`src/rtl/seven_seg_scan_ctrl.sv`:
```
// Binary-to-BCD converter (sequential double-dabble) with a held result that is
// time-multiplexed onto a 4-digit 7-segment decoder, with leading-zero blanking and overflow.
module seven_seg_scan_ctrl #(
  parameter int DATA_W      = 14,
  parameter int REFRESH_DIV = 100000,
  parameter int LZ_BLANK    = 1
) (
  input  logic              clk,
  input  logic              rst,
  input  logic              load_valid,
  input  logic [DATA_W-1:0] load_data,
  output logic              load_ready,
  output logic              ovf,
  output logic [1:0]        digit_sel,
  output logic [3:0]        digit_num
);

  localparam int STEP_W = (DATA_W > 1) ? $clog2(DATA_W) : 1;
  localparam int PRE_W  = (REFRESH_DIV > 1) ? $clog2(REFRESH_DIV) : 1;

  typedef enum logic {IDLE, CONVERT} state_t;

  state_t             state_reg, state_next;
  logic [DATA_W-1:0]  shift_reg, shift_next;
  logic [15:0]        work_reg, work_next, work_adj;
  logic [STEP_W-1:0]  step_reg, step_next;
  logic [15:0]        bcd_reg, bcd_next;
  logic               ovf_reg, ovf_next;
  logic [PRE_W-1:0]   pre_reg;
  logic [1:0]         sel_reg;
  logic               over_max;

  // Add-3 correction on every nibble that would overflow a decimal digit after the shift
  generate
    for (genvar gi = 0; gi < 4; gi++) begin : g_adj
      assign work_adj[gi*4 +: 4] = (work_reg[gi*4 +: 4] >= 4'd5) ?
                                   work_reg[gi*4 +: 4] + 4'd3 : work_reg[gi*4 +: 4];
    end
  endgenerate

  assign over_max = {{(16-DATA_W){1'b0}}, load_data} > 16'd9999;

  always_comb begin
    state_next = state_reg;
    shift_next = shift_reg;
    work_next  = work_reg;
    step_next  = step_reg;
    bcd_next   = bcd_reg;
    ovf_next   = ovf_reg;
    load_ready = 1'b0;
    case (state_reg)
      IDLE: begin
        load_ready = 1'b1;
        if (load_valid) begin
          if (over_max) begin
            ovf_next = 1'b1;
          end else begin
            shift_next = load_data;
            work_next  = '0;
            step_next  = '0;
            state_next = CONVERT;
          end
        end
      end
      CONVERT: begin
        work_next  = (work_adj << 1) | {15'd0, shift_reg[DATA_W-1]};
        shift_next = shift_reg << 1;
        step_next  = step_reg + 1'b1;
        // Last step: the stored value and ovf update together so the display never tears
        if (step_reg == STEP_W'(DATA_W-1)) begin
          bcd_next   = work_next;
          ovf_next   = 1'b0;
          state_next = IDLE;
        end
      end
      default: state_next = IDLE;
    endcase
  end

  always_ff @(posedge clk) begin
    if (rst) begin
      state_reg <= IDLE;
      shift_reg <= '0;
      work_reg  <= '0;
      step_reg  <= '0;
      bcd_reg   <= '0;
      ovf_reg   <= 1'b0;
    end else begin
      state_reg <= state_next;
      shift_reg <= shift_next;
      work_reg  <= work_next;
      step_reg  <= step_next;
      bcd_reg   <= bcd_next;
      ovf_reg   <= ovf_next;
    end
  end

  // Free-running scan, independent of the conversion FSM
  always_ff @(posedge clk) begin
    if (rst) begin
      pre_reg <= '0;
      sel_reg <= 2'd0;
    end else if (pre_reg == PRE_W'(REFRESH_DIV-1)) begin
      pre_reg <= '0;
      sel_reg <= sel_reg + 2'd1;
    end else begin
      pre_reg <= pre_reg + 1'b1;
    end
  end

  logic d3_zero, d2_zero, d1_zero, blank;

  assign d3_zero = (bcd_reg[15:12] == 4'd0);
  assign d2_zero = (bcd_reg[11:8]  == 4'd0);
  assign d1_zero = (bcd_reg[7:4]   == 4'd0);

  always_comb begin
    blank = 1'b0;
    case (sel_reg)
      2'd3:    blank = d3_zero;
      2'd2:    blank = d3_zero && d2_zero;
      2'd1:    blank = d3_zero && d2_zero && d1_zero;
      default: blank = 1'b0;
    endcase
    if (ovf_reg || ((LZ_BLANK != 0) && blank))
      digit_num = 4'hF;
    else
      digit_num = bcd_reg[sel_reg*4 +: 4];
  end

  assign ovf       = ovf_reg;
  assign digit_sel = sel_reg;

endmodule

```
`config.mk`:
```
export PLATFORM = ihp-sg13g2
export DESIGN_NAME = seven_seg_scan_ctrl
export DESIGN_NICKNAME = d
export VERILOG_FILES = /design/src/rtl/seven_seg_scan_ctrl.sv
export SDC_FILE = /design/constraint.sdc
export NUM_CORES = 1
export LEC_CHECK = 0
export ABC_AREA = 1
export BUFFER_PORTS_ARGS = -buffer_cell sg13g2_buf_2
export CORE_MARGIN = 20
export CORE_UTILIZATION = 55
export CTS_BUF_LIST = sg13g2_buf_8 sg13g2_buf_16
export DETAILED_ROUTE_END_ITERATION = 10
export GPL_TIMING_DRIVEN = 1
export PLACE_DENSITY = 0.77
export SYNTH_ARGS = -nofsm -noshare
export SYNTH_HDL_FRONTEND = slang
export SYNTH_SLANG_ARGS = --single-unit
```
`constraint.sdc`:
```
create_clock -name clk -period 1.7 [get_ports clk]
set_clock_uncertainty 0.1 [all_clocks]
set_input_delay 0.085 -clock clk [delete_from_list [all_inputs] [get_ports clk]]
set_output_delay 0.085 -clock clk [all_outputs]
set_load 0.01 [all_outputs]
```
# After elaboration in Yosys (flattened, before gate mapping)
# Index checks and enable logic that the tools add are counted.
[op_classes]
addsub = 7
order_cmp = 5
eq_ne = 9
shift = 1
muxes = 24
n_bitwise = 2
n_reduce_logical = 10
[ops]
columns = ["op", "n"]
rows = [
  ["16-bit 2-to-1 mux", 2],
  ["16-bit one-hot mux with 2 select lines", 1],
  ["14-bit 2-to-1 mux", 2],
  ["14-bit one-hot mux with 2 select lines", 1],
  ["4-bit 2-to-1 mux", 6],
  ["17-bit by 1-bit adder with 17-bit output, second input constant", 1],
  ["17-bit == test, second input constant", 1],
  ["4-bit by 3-bit >= comparator with 1-bit output, second input constant", 4],
  ["16-bit by 1-bit OR with 16-bit output", 1],
  ["16-bit by 5-bit variable part select with 4-bit output", 1],
  ["14-bit > comparator, second input constant", 1],
  ["4-bit by 2-bit adder with 4-bit output, second input constant", 3],
  ["4-bit logical NOT", 3],
  ["4-bit one-hot mux with 2 select lines", 1],
  ["1-bit 2-to-1 mux", 7],
  ["2-bit != test, second input constant", 3],
  ["4-bit by 1-bit adder with 4-bit output, second input constant", 1],
  ["2-bit == test, second input constant", 2],
  ["4-bit == test, second input constant", 1],
  ["1-bit one-hot mux with 2 select lines", 2],
  ["2-bit AND reduction", 2],
  ["3-bit by 2-bit adder with 3-bit output, second input constant", 1],
  ["3-bit 2-to-1 mux", 1],
  ["1-bit one-hot mux with 3 select lines", 1],
  ["8 further kinds", 9],
]
[word_totals]
register_bits = 71
inputBits = 17
output_inout_bits = 8

# Logic depth before layout (Yosys ltp)
# Gate-level depths: netlist of run 1.
[depth]
depth_word = 6
depth_mapped = 11

# Worst setup path after synthesis of run 1
# OpenSTA, ideal clock, no wires.
[synth_path]
kind = "reg2reg"
start = "reg pre_reg[2]"
end = "reg pre_reg[16]"
setup_ns = 0.119
t_arrival_ns = 1.227
required_time_ns = 1.481
path_slack_ns = 0.254
stages_incl_launch_ff = 10
path_buffers = 0
path_cell_list = "dfrbpq_1 inv_8 nor3_2 nand4_1 nor3_2 nand4_1 nor3_2 nand2_2 nand2b_2 nor2b_2"
[synth_between]
elab_chain_len = 2
elab_cells_between_ends = 3
cone_classes = "add/sub: 1; eq/ne: 1; reduce/logical: 1"
[synth_lines]
columns = ["element", "line_no", "rtl"]
rows = [
  ["from (decl)", "29", "logic [PRE_W-1:0] pre_reg;"],
  ["from (signal assigned)", "107", "pre_reg <= pre_reg + 1'b1;"],
  ["parallel branches: the longest is 2 deep, another holds 17-bit by 1-bit adder with 17-bit output", "n/a", ""],
]
# Several ways; the timed one is not identified.
# A chain may end at the register's enable or synchronous reset.

# Worst setup path after layout of run 1
[layout_path]
start = "in load_data[8]"
end = "reg shift_reg[10]"
[layout_between]
elab_chain_len = 3
[layout_lines]
columns = ["element", "line_no", "rtl"]
rows = [
  ["from (decl)", "11", "input logic [DATA_W-1:0] load_data,"],
  ["14-bit > comparator", "41", "assign over_max = {{(16-DATA_W){1'b0}}, load_data} > 16'd9999;"],
  ["2-bit != test (no source line)", "n/a", ""],
  ["2-bit AND reduction (no source line)", "n/a", ""],
  ["to (signal assigned)", "90", "shift_reg <= shift_next;"],
  ["to (decl)", "24", "logic [DATA_W-1:0] shift_reg, shift_next;"],
]
# Every way passes these cells.

==> impl_results.md, run 1 <==
- Global-route wire length before repair: 17,700 µm
- Leftover overflow at the end of global routing: 0
- DP HPWL: 7840 µm
- Flip-flop count of the largest register after layout: 17
- Placed cells: about 530
- Tapcells: 0
- Tightest hold margin: 0.0118 ns
- Reg-to-Reg Start: pre_reg[2]
- Violations in the final reports: max-fanout violations
- Post-route worst setup slack: approximately 0.14 ns
- Post-Synthesis Cell Area: 6410 µm²
- Startpoint type of the worst setup path: input port
- Number of sinks driven by the clock tree: 71
- # Max-Cap Violations: 0
- Number of diodes added for antenna fixing: 0
- Top cells by area in the synthesized netlist: sg13g2_dfrbpq_1 54%, sg13g2_a21oi_1 8.5%, sg13g2_nand2_1 6.1%
- Final Wtd Congestion: a little under 0.5
- Capture point of the worst path: shift_reg[10]
- Max Freq: 640 MHz
- Endpoints failing setup: 0
- Crit path arrival time: 1.64 ns
- Sum of negative setup slack: 0 ns
- Share of post-route cells with drive strength above 1: 0.0912
- Final Net Count: slightly below 600
- Starting utilization of the core area: 0.584
- Synth area leader: sg13g2_dfrbpq_1
- Iteration-0 DRC count of the detailed router: 131
- Vias in the first global route: a little over 3,000
- Post-route insts no fill: 570
- H-tree lvl count: 4
- Die height: between 100 and 150 µm
- Clock slew at reported path FFs: 0.03 ns
- CP endpoint kind: flop
- Number of buffers added by the clock tree synthesis step: 17
- Syn-to-layout area delta: 29.7%
- Drt total wl: around 11,000 µm
- Synth top area share: 0.543
- Period utilisation layout: 0.918
- Data required time at the worst endpoint: 1.77 ns
- Seq cells post-synth: 71
- Commonest non-fill, non-tap cells in the layout: 71 x sg13g2_dfrbpq_1, 71 x sg13g2_tiehi, 60 x sg13g2_a21oi_1, 57 x sg13g2_inv_1, 54 x sg13g2_nand2_1
- Hold Violations, Final: 0
- Reg2Reg Capture Point: pre_reg[16]
- Maximum number of pins on one net before global-route repair: 17
- Initial antenna violation count: 0
- Via density per instance: approximately 5.4
- Count of buffers inserted at the top-level ports: 24
- Min-delay worst type: in -> reg
- All-Layer GR Usage: 0.0702
- Rows: 27
- Wirelength per Cell: 18.9 µm
- Number of warnings printed during yosys synthesis: 1
- Via count: 3,094
- Clock latency of the later-clocked register in the worst-skew pair: 0.29 ns
- Unrepaired setup endpoints after global routing: false
- Post CTS Setup Buffer Count: 0
- Path type of the worst setup path: in -> reg
- Largest buffer count on any clock path: 2
- IR drop worst, VDD: between 6 and 7 mV
- DRT antenna net count: 0
- Chip width: 148 µm
- Core Area: 11,000 µm²
- Highest net fanout along the worst path: 7
- First-pass detailed-route iteration total: 4
- Synth unique cells: 23
- Pwr dens: 543 nW/µm²
- Hold depth: 3
- Min Clock Period, post-route: roughly 1.6 ns
- Number of design rule violations left after detail routing: 0
- Status: complete, but fails checks
- Clock Root Buffer: sg13g2_buf_8
- Mean instance size in the synthesized netlist: around 15 µm²
- Die Footprint: 21,900 µm²
- Internal reg-to-reg setup slack: approximately 0.15 ns
- Pins over their fanout limit: 1
- Count of final max-slew check failures: 0
- LEAKAGE: 223 nW
- Portion of the post-synthesis area used by sequential elements: 0.543
- Timing startpoint of the critical path: load_data[8]
- Synthesized instance count: 422
- Minimum setup slack after placement: 0.166 ns
- Worst slew margin relative to its limit: 0.922
- Measured slew at the worst slew-check pin: 0.197 ns
- Cell count of the worst reg-to-reg path: 9
- Clock tree from TritonCTS: built
- Num ports: 25
==> stage by stage <==
step           total power (W)   util  cell area, µm²
3_3_place_gp           0.00250  0.657            7200
2_1_floorplan          0.00245      -            6920
4_1_cts                0.00453  0.758            8310
6_report               0.00451  0.758            8320
5_1_grt                0.00463  0.758            8320
3_5_place_dp           0.00250  0.657            7200
==> critical path: stages <==
cell	delay, ns
sg13g2_dlygate4sd3_1	0.36
sg13g2_buf_2	0.08
sg13g2_nand4_1	0.16
sg13g2_nand3_1	0.09
sg13g2_nand2_1	0.06
sg13g2_nand2_1	0.08
sg13g2_buf_1	0.17
sg13g2_a22oi_1	0.10
sg13g2_a21oi_1	0.08
sg13g2_dlygate4sd3_1	0.38
==> worst min-delay path by stage <==
stage / startpoint / end
after floorplan: load_data[10] / shift_reg[10]
after global placement: load_data[1] / shift_reg[1]
after detailed placement: pre_reg[0] / pre_reg[0]
after CTS: rst / shift_reg[1]
after global routing: rst / shift_reg[1]
final: rst / shift_reg[1]
==> cell type report <==
type	count	area, µm²
Tie cell	71	515
Sequential cell	71	3480
Timing Repair Buffer	70	728
Clock buffer	17	749
Inverter	49	279
Clock inverter	9	49.0
Multi-Input combinational cell	283	2520
Fill cell	467	2660
==> cells by family after synthesis <==
logic type	share of synthesized area
xor+xnor	0.0204
compound gates	0.159
other cells	0.00113
buf+inv	0.0640
flops	0.543
simple gates	0.213
==> power by group <==
| group | internal (W) | switching (W) |
|---|---|---|
| clock network | 0.00142 | 0.000573 |
| registers | 0.00231 | 0.0000182 |
| logic | 0.0000771 | 0.000112 |
==> Yosys cell counts <==
cell and n:
sg13g2_a21oi_1 60, sg13g2_a22oi_1 13, sg13g2_and2_1 1, sg13g2_buf_1 18, sg13g2_dfrbpq_1 71, sg13g2_inv_1 48, sg13g2_inv_8 1, sg13g2_nand2_1 54
sg13g2_nand2_2 2, sg13g2_nand2b_1 13, sg13g2_nand2b_2 1, sg13g2_nand3_1 11, sg13g2_nand4_1 7, sg13g2_nor2_1 44, sg13g2_nor2b_1 6, sg13g2_nor2b_2 1
sg13g2_nor3_1 18, sg13g2_nor3_2 3, sg13g2_nor4_1 3, sg13g2_o21ai_1 37, sg13g2_tiehi 1, sg13g2_xnor2_1 2, sg13g2_xor2_1 7
==> what timing repair did <==
action                     CTS  global route
hold buffers                19             0
hold endpoints to repair    14             0
resized for setup            0             1
setup endpoints to repair    0             4
==> layer usage <==
| metal | global-route usage | vias to the layer above | wire length, µm |
|---|---|---|---|
| Metal5 | 0 | - | 0 |
| Metal2 | 0.192 | 1357 | 6260 |
| Metal4 | 0.000639 | 0 | 266 |
| Metal1 | - | 1673 | - |
| Metal3 | 0.0994 | 64 | 4230 |
(Power assumes the default switching activity.)
==> run 2: changes to the inputs <==
--- a/config.mk
+++ b/config.mk
@@ -7,12 +7,14 @@
 export LEC_CHECK = 0
 export ABC_AREA = 1
 export BUFFER_PORTS_ARGS = -buffer_cell sg13g2_buf_2
+export CELL_PAD_IN_SITES_DETAIL_PLACEMENT = 0
+export CELL_PAD_IN_SITES_GLOBAL_PLACEMENT = 1
 export CORE_MARGIN = 20
-export CORE_UTILIZATION = 55
+export CORE_UTILIZATION = 47
 export CTS_BUF_LIST = sg13g2_buf_8 sg13g2_buf_16
 export DETAILED_ROUTE_END_ITERATION = 10
 export GPL_TIMING_DRIVEN = 1
-export PLACE_DENSITY = 0.77
+export PLACE_DENSITY = 0.82
 export SYNTH_ARGS = -nofsm -noshare
 export SYNTH_HDL_FRONTEND = slang
 export SYNTH_SLANG_ARGS = --single-unit
==> run 2 against run 1 <==
  * Largest cell class unchanged
  * The flow still finishes with violations (max-fanout violations)
  * Highest routed layer unchanged
  * Sequential power barely moved
  * Critical path type unchanged
  * Clock power barely moved
  * Largest power group unchanged
  * Critical endpoint is now shift_reg[3]
  * Sequential cell count did not move
==> impl_results.md, run 2 (synthesis results as in run 1) <==
- Status: complete, but fails checks
- Violations in the final reports: max-fanout violations
- Clock Root Buffer: sg13g2_buf_8
- Drt total wl: 10,900 µm (+1.4%)
- Min Clock Period, post-route: 1.60 ns (+0.0338 ns)
- Internal reg-to-reg setup slack: 0.14 ns (about the same)
- Global-route wire length before repair: 18,400 µm (+3.9%)
- Flip-flop count of the largest register after layout: 17 (unchanged)
- Num ports: 25 (unchanged)
- Via density per instance: 5.38 (-0.97%)
- Number of design rule violations left after detail routing: 0 (unchanged)
- Hold Violations, Final: 0 (unchanged)
- Syn-to-layout area delta: 30.4%
- Data required time at the worst endpoint: 1.77 ns (about the same)
- Via count: 3,080 (-0.45%)
- Total buffers and inverters traversed by the critical path: 4 (unchanged)
- Share of post-route cells with drive strength above 1: 0.0908 (-0.000478)
- Minimum setup slack after placement: 0.163 ns (-0.00244 ns)
- Tightest hold margin: 0.0129 ns (+0.00110 ns)
- Number of sinks driven by the clock tree: 71 (unchanged)
- Clock latency of the later-clocked register in the worst-skew pair: 0.29 ns (about the same)
- DP HPWL: 7750 µm (-1.1%)
- Wirelength per Cell: 19.1 µm (+0.89%)
- Hold depth: 4 (+1)
- Min-delay worst type: in -> reg
- Wl on Metal2: 6160 µm (-1.7%)
- Reg-to-Reg Start: pre_reg[2]
- Chip width: 157 µm (+6.0%)
- Worst slew margin relative to its limit: 0.919 (-0.00271)
- Vias in the first global route: 3,182 (+3.2%)
- # Max-Cap Violations: 0 (unchanged)
- Count of buffers inserted at the top-level ports: 24 (unchanged)
- Cell breakdown of the critical path: dlygate4sd3_1 -> buf_2 -> nand4_1 -> nand3_1 -> nand2_1 -> nand2_2 -> buf_1 -> a22oi_1 -> a21oi_1 -> dlygate4sd3_1
- H-tree lvl count: 4 (unchanged)
- Pins over their fanout limit: 1 (unchanged)
- Pwr dens: 541 nW/µm² (-0.28%)
- DRT antenna net count: 0 (unchanged)
- Reg2Reg Capture Point: pre_reg[16]
- Rows: 30 (+11%)
- First-pass detailed-route iteration total: 4 (unchanged)
- Number of diodes added for antenna fixing: 0 (unchanged)
- Final Net Count: 583 (+0.52%)
- Number of buffers added by the clock tree synthesis step: 17 (unchanged)
- Initial antenna violation count: 0 (unchanged)
- Path type of the worst setup path: in -> reg
- Highest net fanout along the worst path: 7 (unchanged)
- Timing startpoint of the critical path: load_data[8]
- Die height: 157 µm (+6.0%)
- Sum of negative setup slack: 0 ns (unchanged)
- Period utilisation layout: 0.938 (+0.0199)
- Max Freq: 627 MHz (-2.1%)
- Tapcells: 0 (unchanged)
- Starting utilization of the core area: 0.487 (-0.0975)
- Number of cells on the critical path: 10 (unchanged)
- Die Footprint: 24,600 µm² (+12%)
- Leftover overflow at the end of global routing: 0 (unchanged)
- Capture point of the worst path: shift_reg[3]
- Core Area: 13,200 µm² (+20%)
- Metal4 Wirelength: 212 µm (-20%)
- Post-route worst setup slack: 0.105 ns (-0.0338 ns)
- CP endpoint kind: flop
- Clock tree from TritonCTS: built
- Largest buffer count on any clock path: 2 (unchanged)
- Iteration-0 DRC count of the detailed router: 131 (unchanged)
- Final Wtd Congestion: 0.499 (+1.4%)
- Crit path arrival time: 1.66 ns (+0.02 ns)
- Count of final max-slew check failures: 0 (unchanged)
- Startpoint type of the worst setup path: input port
- Clock slew at reported path FFs: 0.03 ns (about the same)
- Cell count of the worst reg-to-reg path: 9 (unchanged)
- Metal3 Wirelength: 4550 µm (+7.4%)
- Endpoints failing setup: 0 (unchanged)
- IR drop worst, VDD: 6.29 mV (-3.5%)
- All-Layer GR Usage: 0.0654 (-0.00473)
- Maximum number of pins on one net before global-route repair: 17 (unchanged)
- Measured slew at the worst slew-check pin: 0.204 ns (+0.00679 ns)
- Cell with the most instances on the worst path: sg13g2_dlygate4sd3_1
- Commonest non-fill, non-tap cells in the layout: 71 x sg13g2_dfrbpq_1, 71 x sg13g2_tiehi, 60 x sg13g2_a21oi_1, 57 x sg13g2_inv_1, 53 x sg13g2_nand2_1
- Crit-path slowest cell: sg13g2_dlygate4sd3_1
- Delay-heaviest family, CP: buffers and inverters
- Unrepaired setup endpoints after global routing: false
- LEAKAGE: 355 nW (+59%)
- Worst stage delay on the critical path: 0.41 ns (+0.03 ns)
==> run 2: cell count changes in the layout (fill, tap and decap cells not counted), sizes merged <==
| cell | before | now |
|---|---|---|
| dlygate4sd3 | 19 | 21 |
| buf | 68 | 69 |
==> run 2: layout make-up <==
| type | count | area, µm² |
|---|---|---|
| multi-input cells | 283 | 2520 |
| clock buffers | 17 | 749 |
| fillers | 655 | 4810 |
| inverters | 49 | 279 |
| flip-flops and latches | 71 | 3480 |
| repair buffers | 73 | 766 |
| clock inverters | 9 | 49.0 |
| tie cells | 71 | 515 |
==> run 2: metrics by stage <==
step / area [µm²] / instances / power [W] / util
3_3_place_gp: 7200 / 525 / 0.00250 / 0.547
6_report: 8360 / 573 / 0.00452 / 0.635
5_1_grt: 8360 / 573 / 0.00466 / 0.635
2_1_floorplan: 6920 / 492 / 0.00245 / -
4_1_cts: 8340 / 572 / 0.00455 / 0.633
3_5_place_dp: 7200 / 525 / 0.00250 / 0.547
==> run 2: worst register-to-register path, stage by stage, from the launching register on <==
cell	delay, ns
sg13g2_dfrbpq_1	0.24
sg13g2_inv_8	0.04
sg13g2_nor3_2	0.14
sg13g2_nand4_1	0.20
sg13g2_nor3_2	0.12
sg13g2_nand4_1	0.20
sg13g2_nor3_2	0.18
sg13g2_nand2_2	0.09
sg13g2_nand2b_2	0.04
sg13g2_nor2b_2	0.09
==> run 2: how the worst min path moves through the flow <==
stage	start	endpoint	slack [ns]
finish	rst	bcd_reg[0]	0.01
global route	rst	bcd_reg[8]	0.03
CTS	rst	bcd_reg[0]	0.007
detailed placement	load_data[2]	shift_reg[2]	0.17
global placement	load_data[1]	shift_reg[1]	0.17
floorplan	load_data[10]	shift_reg[10]	0.1
==> run 2: repair_timing <==
item,4_1_cts,5_1_grt
setup buffers,0,1
endpoints found under the hold margin,15,0
gates resized for setup,0,2
setup endpoints to repair,0,6
hold buffers,21,0
==> run 2: power breakdown <==
part	total, W	switching, W	internal (W)
combinational	0.000196	0.000114	0.0000821
sequential	0.00233	0.0000166	0.00231
clock	0.00200	0.000578	0.00142
==> run 2: routing by layer <==
metal	GRT usage	part of all wire
Metal2	0.172	0.56
Metal3	0.0988	0.42
Metal5	0	0
Metal4	0	0.019
==> run 3: changes to the inputs <==
--- a/config.mk
+++ b/config.mk
@@ -10,11 +10,11 @@
 export CELL_PAD_IN_SITES_DETAIL_PLACEMENT = 0
 export CELL_PAD_IN_SITES_GLOBAL_PLACEMENT = 1
 export CORE_MARGIN = 20
-export CORE_UTILIZATION = 47
-export CTS_BUF_LIST = sg13g2_buf_8 sg13g2_buf_16
+export CORE_UTILIZATION = 49
+export CTS_BUF_LIST = sg13g2_buf_8
 export DETAILED_ROUTE_END_ITERATION = 10
-export GPL_TIMING_DRIVEN = 1
-export PLACE_DENSITY = 0.82
+export GPL_TIMING_DRIVEN = 0
+export PLACE_DENSITY = 0.85
 export SYNTH_ARGS = -nofsm -noshare
 export SYNTH_HDL_FRONTEND = slang
 export SYNTH_SLANG_ARGS = --single-unit
==> run 3 against run 2 <==
  * Critical path depth rose by 9
  * Die area fell by 3.1%
  * The flow finishes with violations (max-fanout violations, negative setup slack)
  * First-iteration DRC count rose by 31%
  * Total power fell by 18%
  * Sequential share of layout area rose by 1.6 points
  * Highest routed layer unchanged
  * Global-route usage rose by 0.31 points
  * Design area fell by 3.6%
  * Sequential power barely moved
  * Setup slack got worse by 0.11 ns
  * Critical path type is now reg -> reg
==> impl_results.md, run 3 (synthesis results as in run 1) <==
- P_int: 0.00312 W (-18%)
- DRT antenna net count: 0 (unchanged)
- Initial antenna violation count: 0 (unchanged)
- Die height: 154 µm (-1.5%)
- Clock Power Share: 0.322 (-0.120)
- Data required time at the worst endpoint: 1.69 ns (-0.08 ns)
- Most frequent standard cell in the layout excluding fill and tap cells: sg13g2_tiehi
- Metal4 Wirelength: 363 µm (+71%)
- Share of post-route cells with drive strength above 1: 0.0992 (+0.00841)
- Sequential cell fraction of total power: 0.626 (+0.111)
- DP HPWL: 8630 µm (+11%)
- Largest buffer count on any clock path: 2 (unchanged)
- Metal3 Wirelength: 4730 µm (+3.9%)
- Number of sinks driven by the clock tree: 71 (unchanged)
- First-pass detailed-route iteration total: 4 (unchanged)
- Syn-to-layout area delta: 25.7%
- Highest net fanout along the worst path: 3 (-4)
- Global-route track usage on Metal2: 0.181 (+0.00949)
- Clock Root Buffer: sg13g2_buf_8
- Tapcells: 0 (unchanged)
- Crit-path slowest cell: sg13g2_dfrbpq_2
- Count of buffers inserted at the top-level ports: 24 (unchanged)
- Leftover overflow at the end of global routing: 0 (unchanged)
- Placed inst area: 7270 µm² (+0.98%)
- H-tree lvl count: 4 (unchanged)
- Clock slew at reported path FFs: 0.03 ns (about the same)
- Cell with the most instances on the worst path: sg13g2_buf_1
- Commonest non-fill, non-tap cells in the layout: 71 x sg13g2_tiehi, 70 x sg13g2_dfrbpq_1, 60 x sg13g2_a21oi_1, 57 x sg13g2_buf_1, 56 x sg13g2_inv_1
- Chip width: 154 µm (-1.5%)
- Path type of the worst setup path: reg -> reg
- Endpoints failing setup: 1 (+1)
- Die Footprint: 23,800 µm² (-3.1%)
- Net switching fraction of the power: 0.160 (+0.00356)
- Count of final max-slew check failures: 0 (unchanged)
- Drt total wl: 11,700 µm (+7.4%)
- Minimum setup slack after placement: -0.0259 ns (-0.189 ns)
- Portion of total power attributed to combinational logic: 0.052 (+0.009)
- Cell breakdown of the critical path: nand2_2 -> buf_1 -> buf_1 -> buf_1 -> buf_1 -> buf_1 -> buf_1 -> buf_1 -> buf_1 -> buf_1 -> buf_1 -> buf_1 -> buf_1 -> buf_1 -> buf_1 -> buf_1 -> inv_1 -> nor2_1 -> nor3_2
- Startpoint type of the worst setup path: flop
- Clock latency of the later-clocked register in the worst-skew pair: 0.23 ns (-0.06 ns)
- Min-delay worst type: in -> reg
- Pwr dens: 462 nW/µm² (-15%)
- Unrepaired setup endpoints after global routing: true
- Final Wtd Congestion: 0.496 (-0.62%)
- Number of buffers added by the clock tree synthesis step: 17 (unchanged)
- Num ports: 25 (unchanged)
- Max Freq: 586 MHz (-6.6%)
- Period utilisation layout: 1.00 (+0.0661)
- Core Area: 12,500 µm² (-5.3%)
- Maximum number of pins on one net before global-route repair: 17 (unchanged)
- Number of diodes added for antenna fixing: 0 (unchanged)
- Sum of negative setup slack: -0.00758 ns (-0.00758 ns)
- Final core area utilization: 0.646 (+0.0116)
- Via density per instance: 5.49 (+2.1%)
- Min Clock Period, post-route: 1.71 ns (+0.112 ns)
- Crit path arrival time: 1.70 ns (+0.04 ns)
- Post-route worst setup slack: -0.00758 ns (-0.112 ns)
- Hold Violations, Final: 0 (unchanged)
- Wirelength per Cell: 19.7 µm (+3.4%)
- Wl on Metal2: 6640 µm (+7.8%)
- Vias in the first global route: 3,179 (-0.094%)
- Rows: 29 (-3.3%)
- Number of design rule violations left after detail routing: 0 (unchanged)
- Worst slew margin relative to its limit: 0.883 (-0.0359)
- CP endpoint kind: flop
- GR Metal4 Demand/Resource: 0.000193 (+0.000193)
- All-Layer GR Usage: 0.0685 (+0.00310)
- Final Net Count: 605 (+3.8%)
- Via count: 3,264 (+6.0%)
- Global-route wire length before repair: 18,700 µm (+1.7%)
- Flip-flop count of the largest register after layout: 17 (unchanged)
- Fin area: 8060 µm² (-3.6%)
- IR drop worst, VDD: 4.20 mV (-33%)
- Pins over their fanout limit: 1 (unchanged)
- # Max-Cap Violations: 0 (unchanged)
- Worst stage delay on the critical path: 0.19 ns (-0.22 ns)
- Starting utilization of the core area: 0.514 (+0.0274)
- Violations in the final reports: max-fanout violations, negative setup slack
- Metal3 global-route usage: 0.102 (+0.00359)
- Sw power: 0.000596 W (-16%)
- Iteration-0 DRC count of the detailed router: 172 (+31%)
- Clock tree from TritonCTS: built
- LEAKAGE: 311 nW (-12%)
- Measured slew at the worst slew-check pin: 0.293 ns (+0.0899 ns)
- Status: complete, but fails checks
- GR peak layer: Metal2
==> run 3: path summary, 6_finish.rpt <==
path                     start  cells after the start            to  slack (ns)
hold / removal    load_data[8]                      4  shift_reg[8]        0.02
setup / recovery    pre_reg[0]                     19    pre_reg[2]      -0.008
hold reg to reg     bcd_reg[7]                      2    bcd_reg[7]        0.19
setup reg to reg    pre_reg[0]                     19    pre_reg[2]      -0.008
==> run 3: per-layer routing <==
layer	up-vias	share of wire
Metal5	-	0
Metal3	67	0.40
Metal2	1472	0.57
Metal1	1725	-
Metal4	0	0.031
==> run 3: final cells by class <==
cell class | count | area (µm²)
tie cells | 71 | 515
multi-input cells | 283 | 2520
repair buffers | 77 | 679
fillers | 649 | 4410
flip-flops and latches | 71 | 3480
plain buffers | 18 | 131
inverters | 49 | 281
clock inverters | 9 | 49.0
clock buffers | 17 | 401
==> run 3: worst max-delay path: cells and delay by family, from the launching register on <==
kind                   cells  cell delay, ns
buffers and inverters     16            1.06
AND/OR/NAND/NOR            3            0.22
flip-flops                 1            0.19
==> run 3: power groups by stage <==
stage	Combinational [W]	Clock [W]	Sequential, W
final	0.000192	0.00120	0.00233
after global routing	0.000216	0.00129	0.00233
after CTS	0.000177	0.00122	0.00233
after detailed placement	0.000167	0	0.00235
after global placement	0.000154	0	0.00235
after floorplan	0.000104	0	0.00234
==> run 3: through the flow <==
stage	hold slack, ns	cells	total power (W)
6_report	0.0212	595	0.00372
5_1_grt	0.0276	595	0.00384
4_1_cts	0.00823	568	0.00373
3_5_place_dp	0.173	535	0.00252
3_3_place_gp	0.168	516	0.00250
2_1_floorplan	0.0995	492	0.00245
==> run 3: what timing repair did <==
item	in CTS	in global routing
setup buffers	0	27
hold endpoints to repair	9	0
setup endpoints to repair	0	33
hold buffers	7	0
resized for setup	0	8
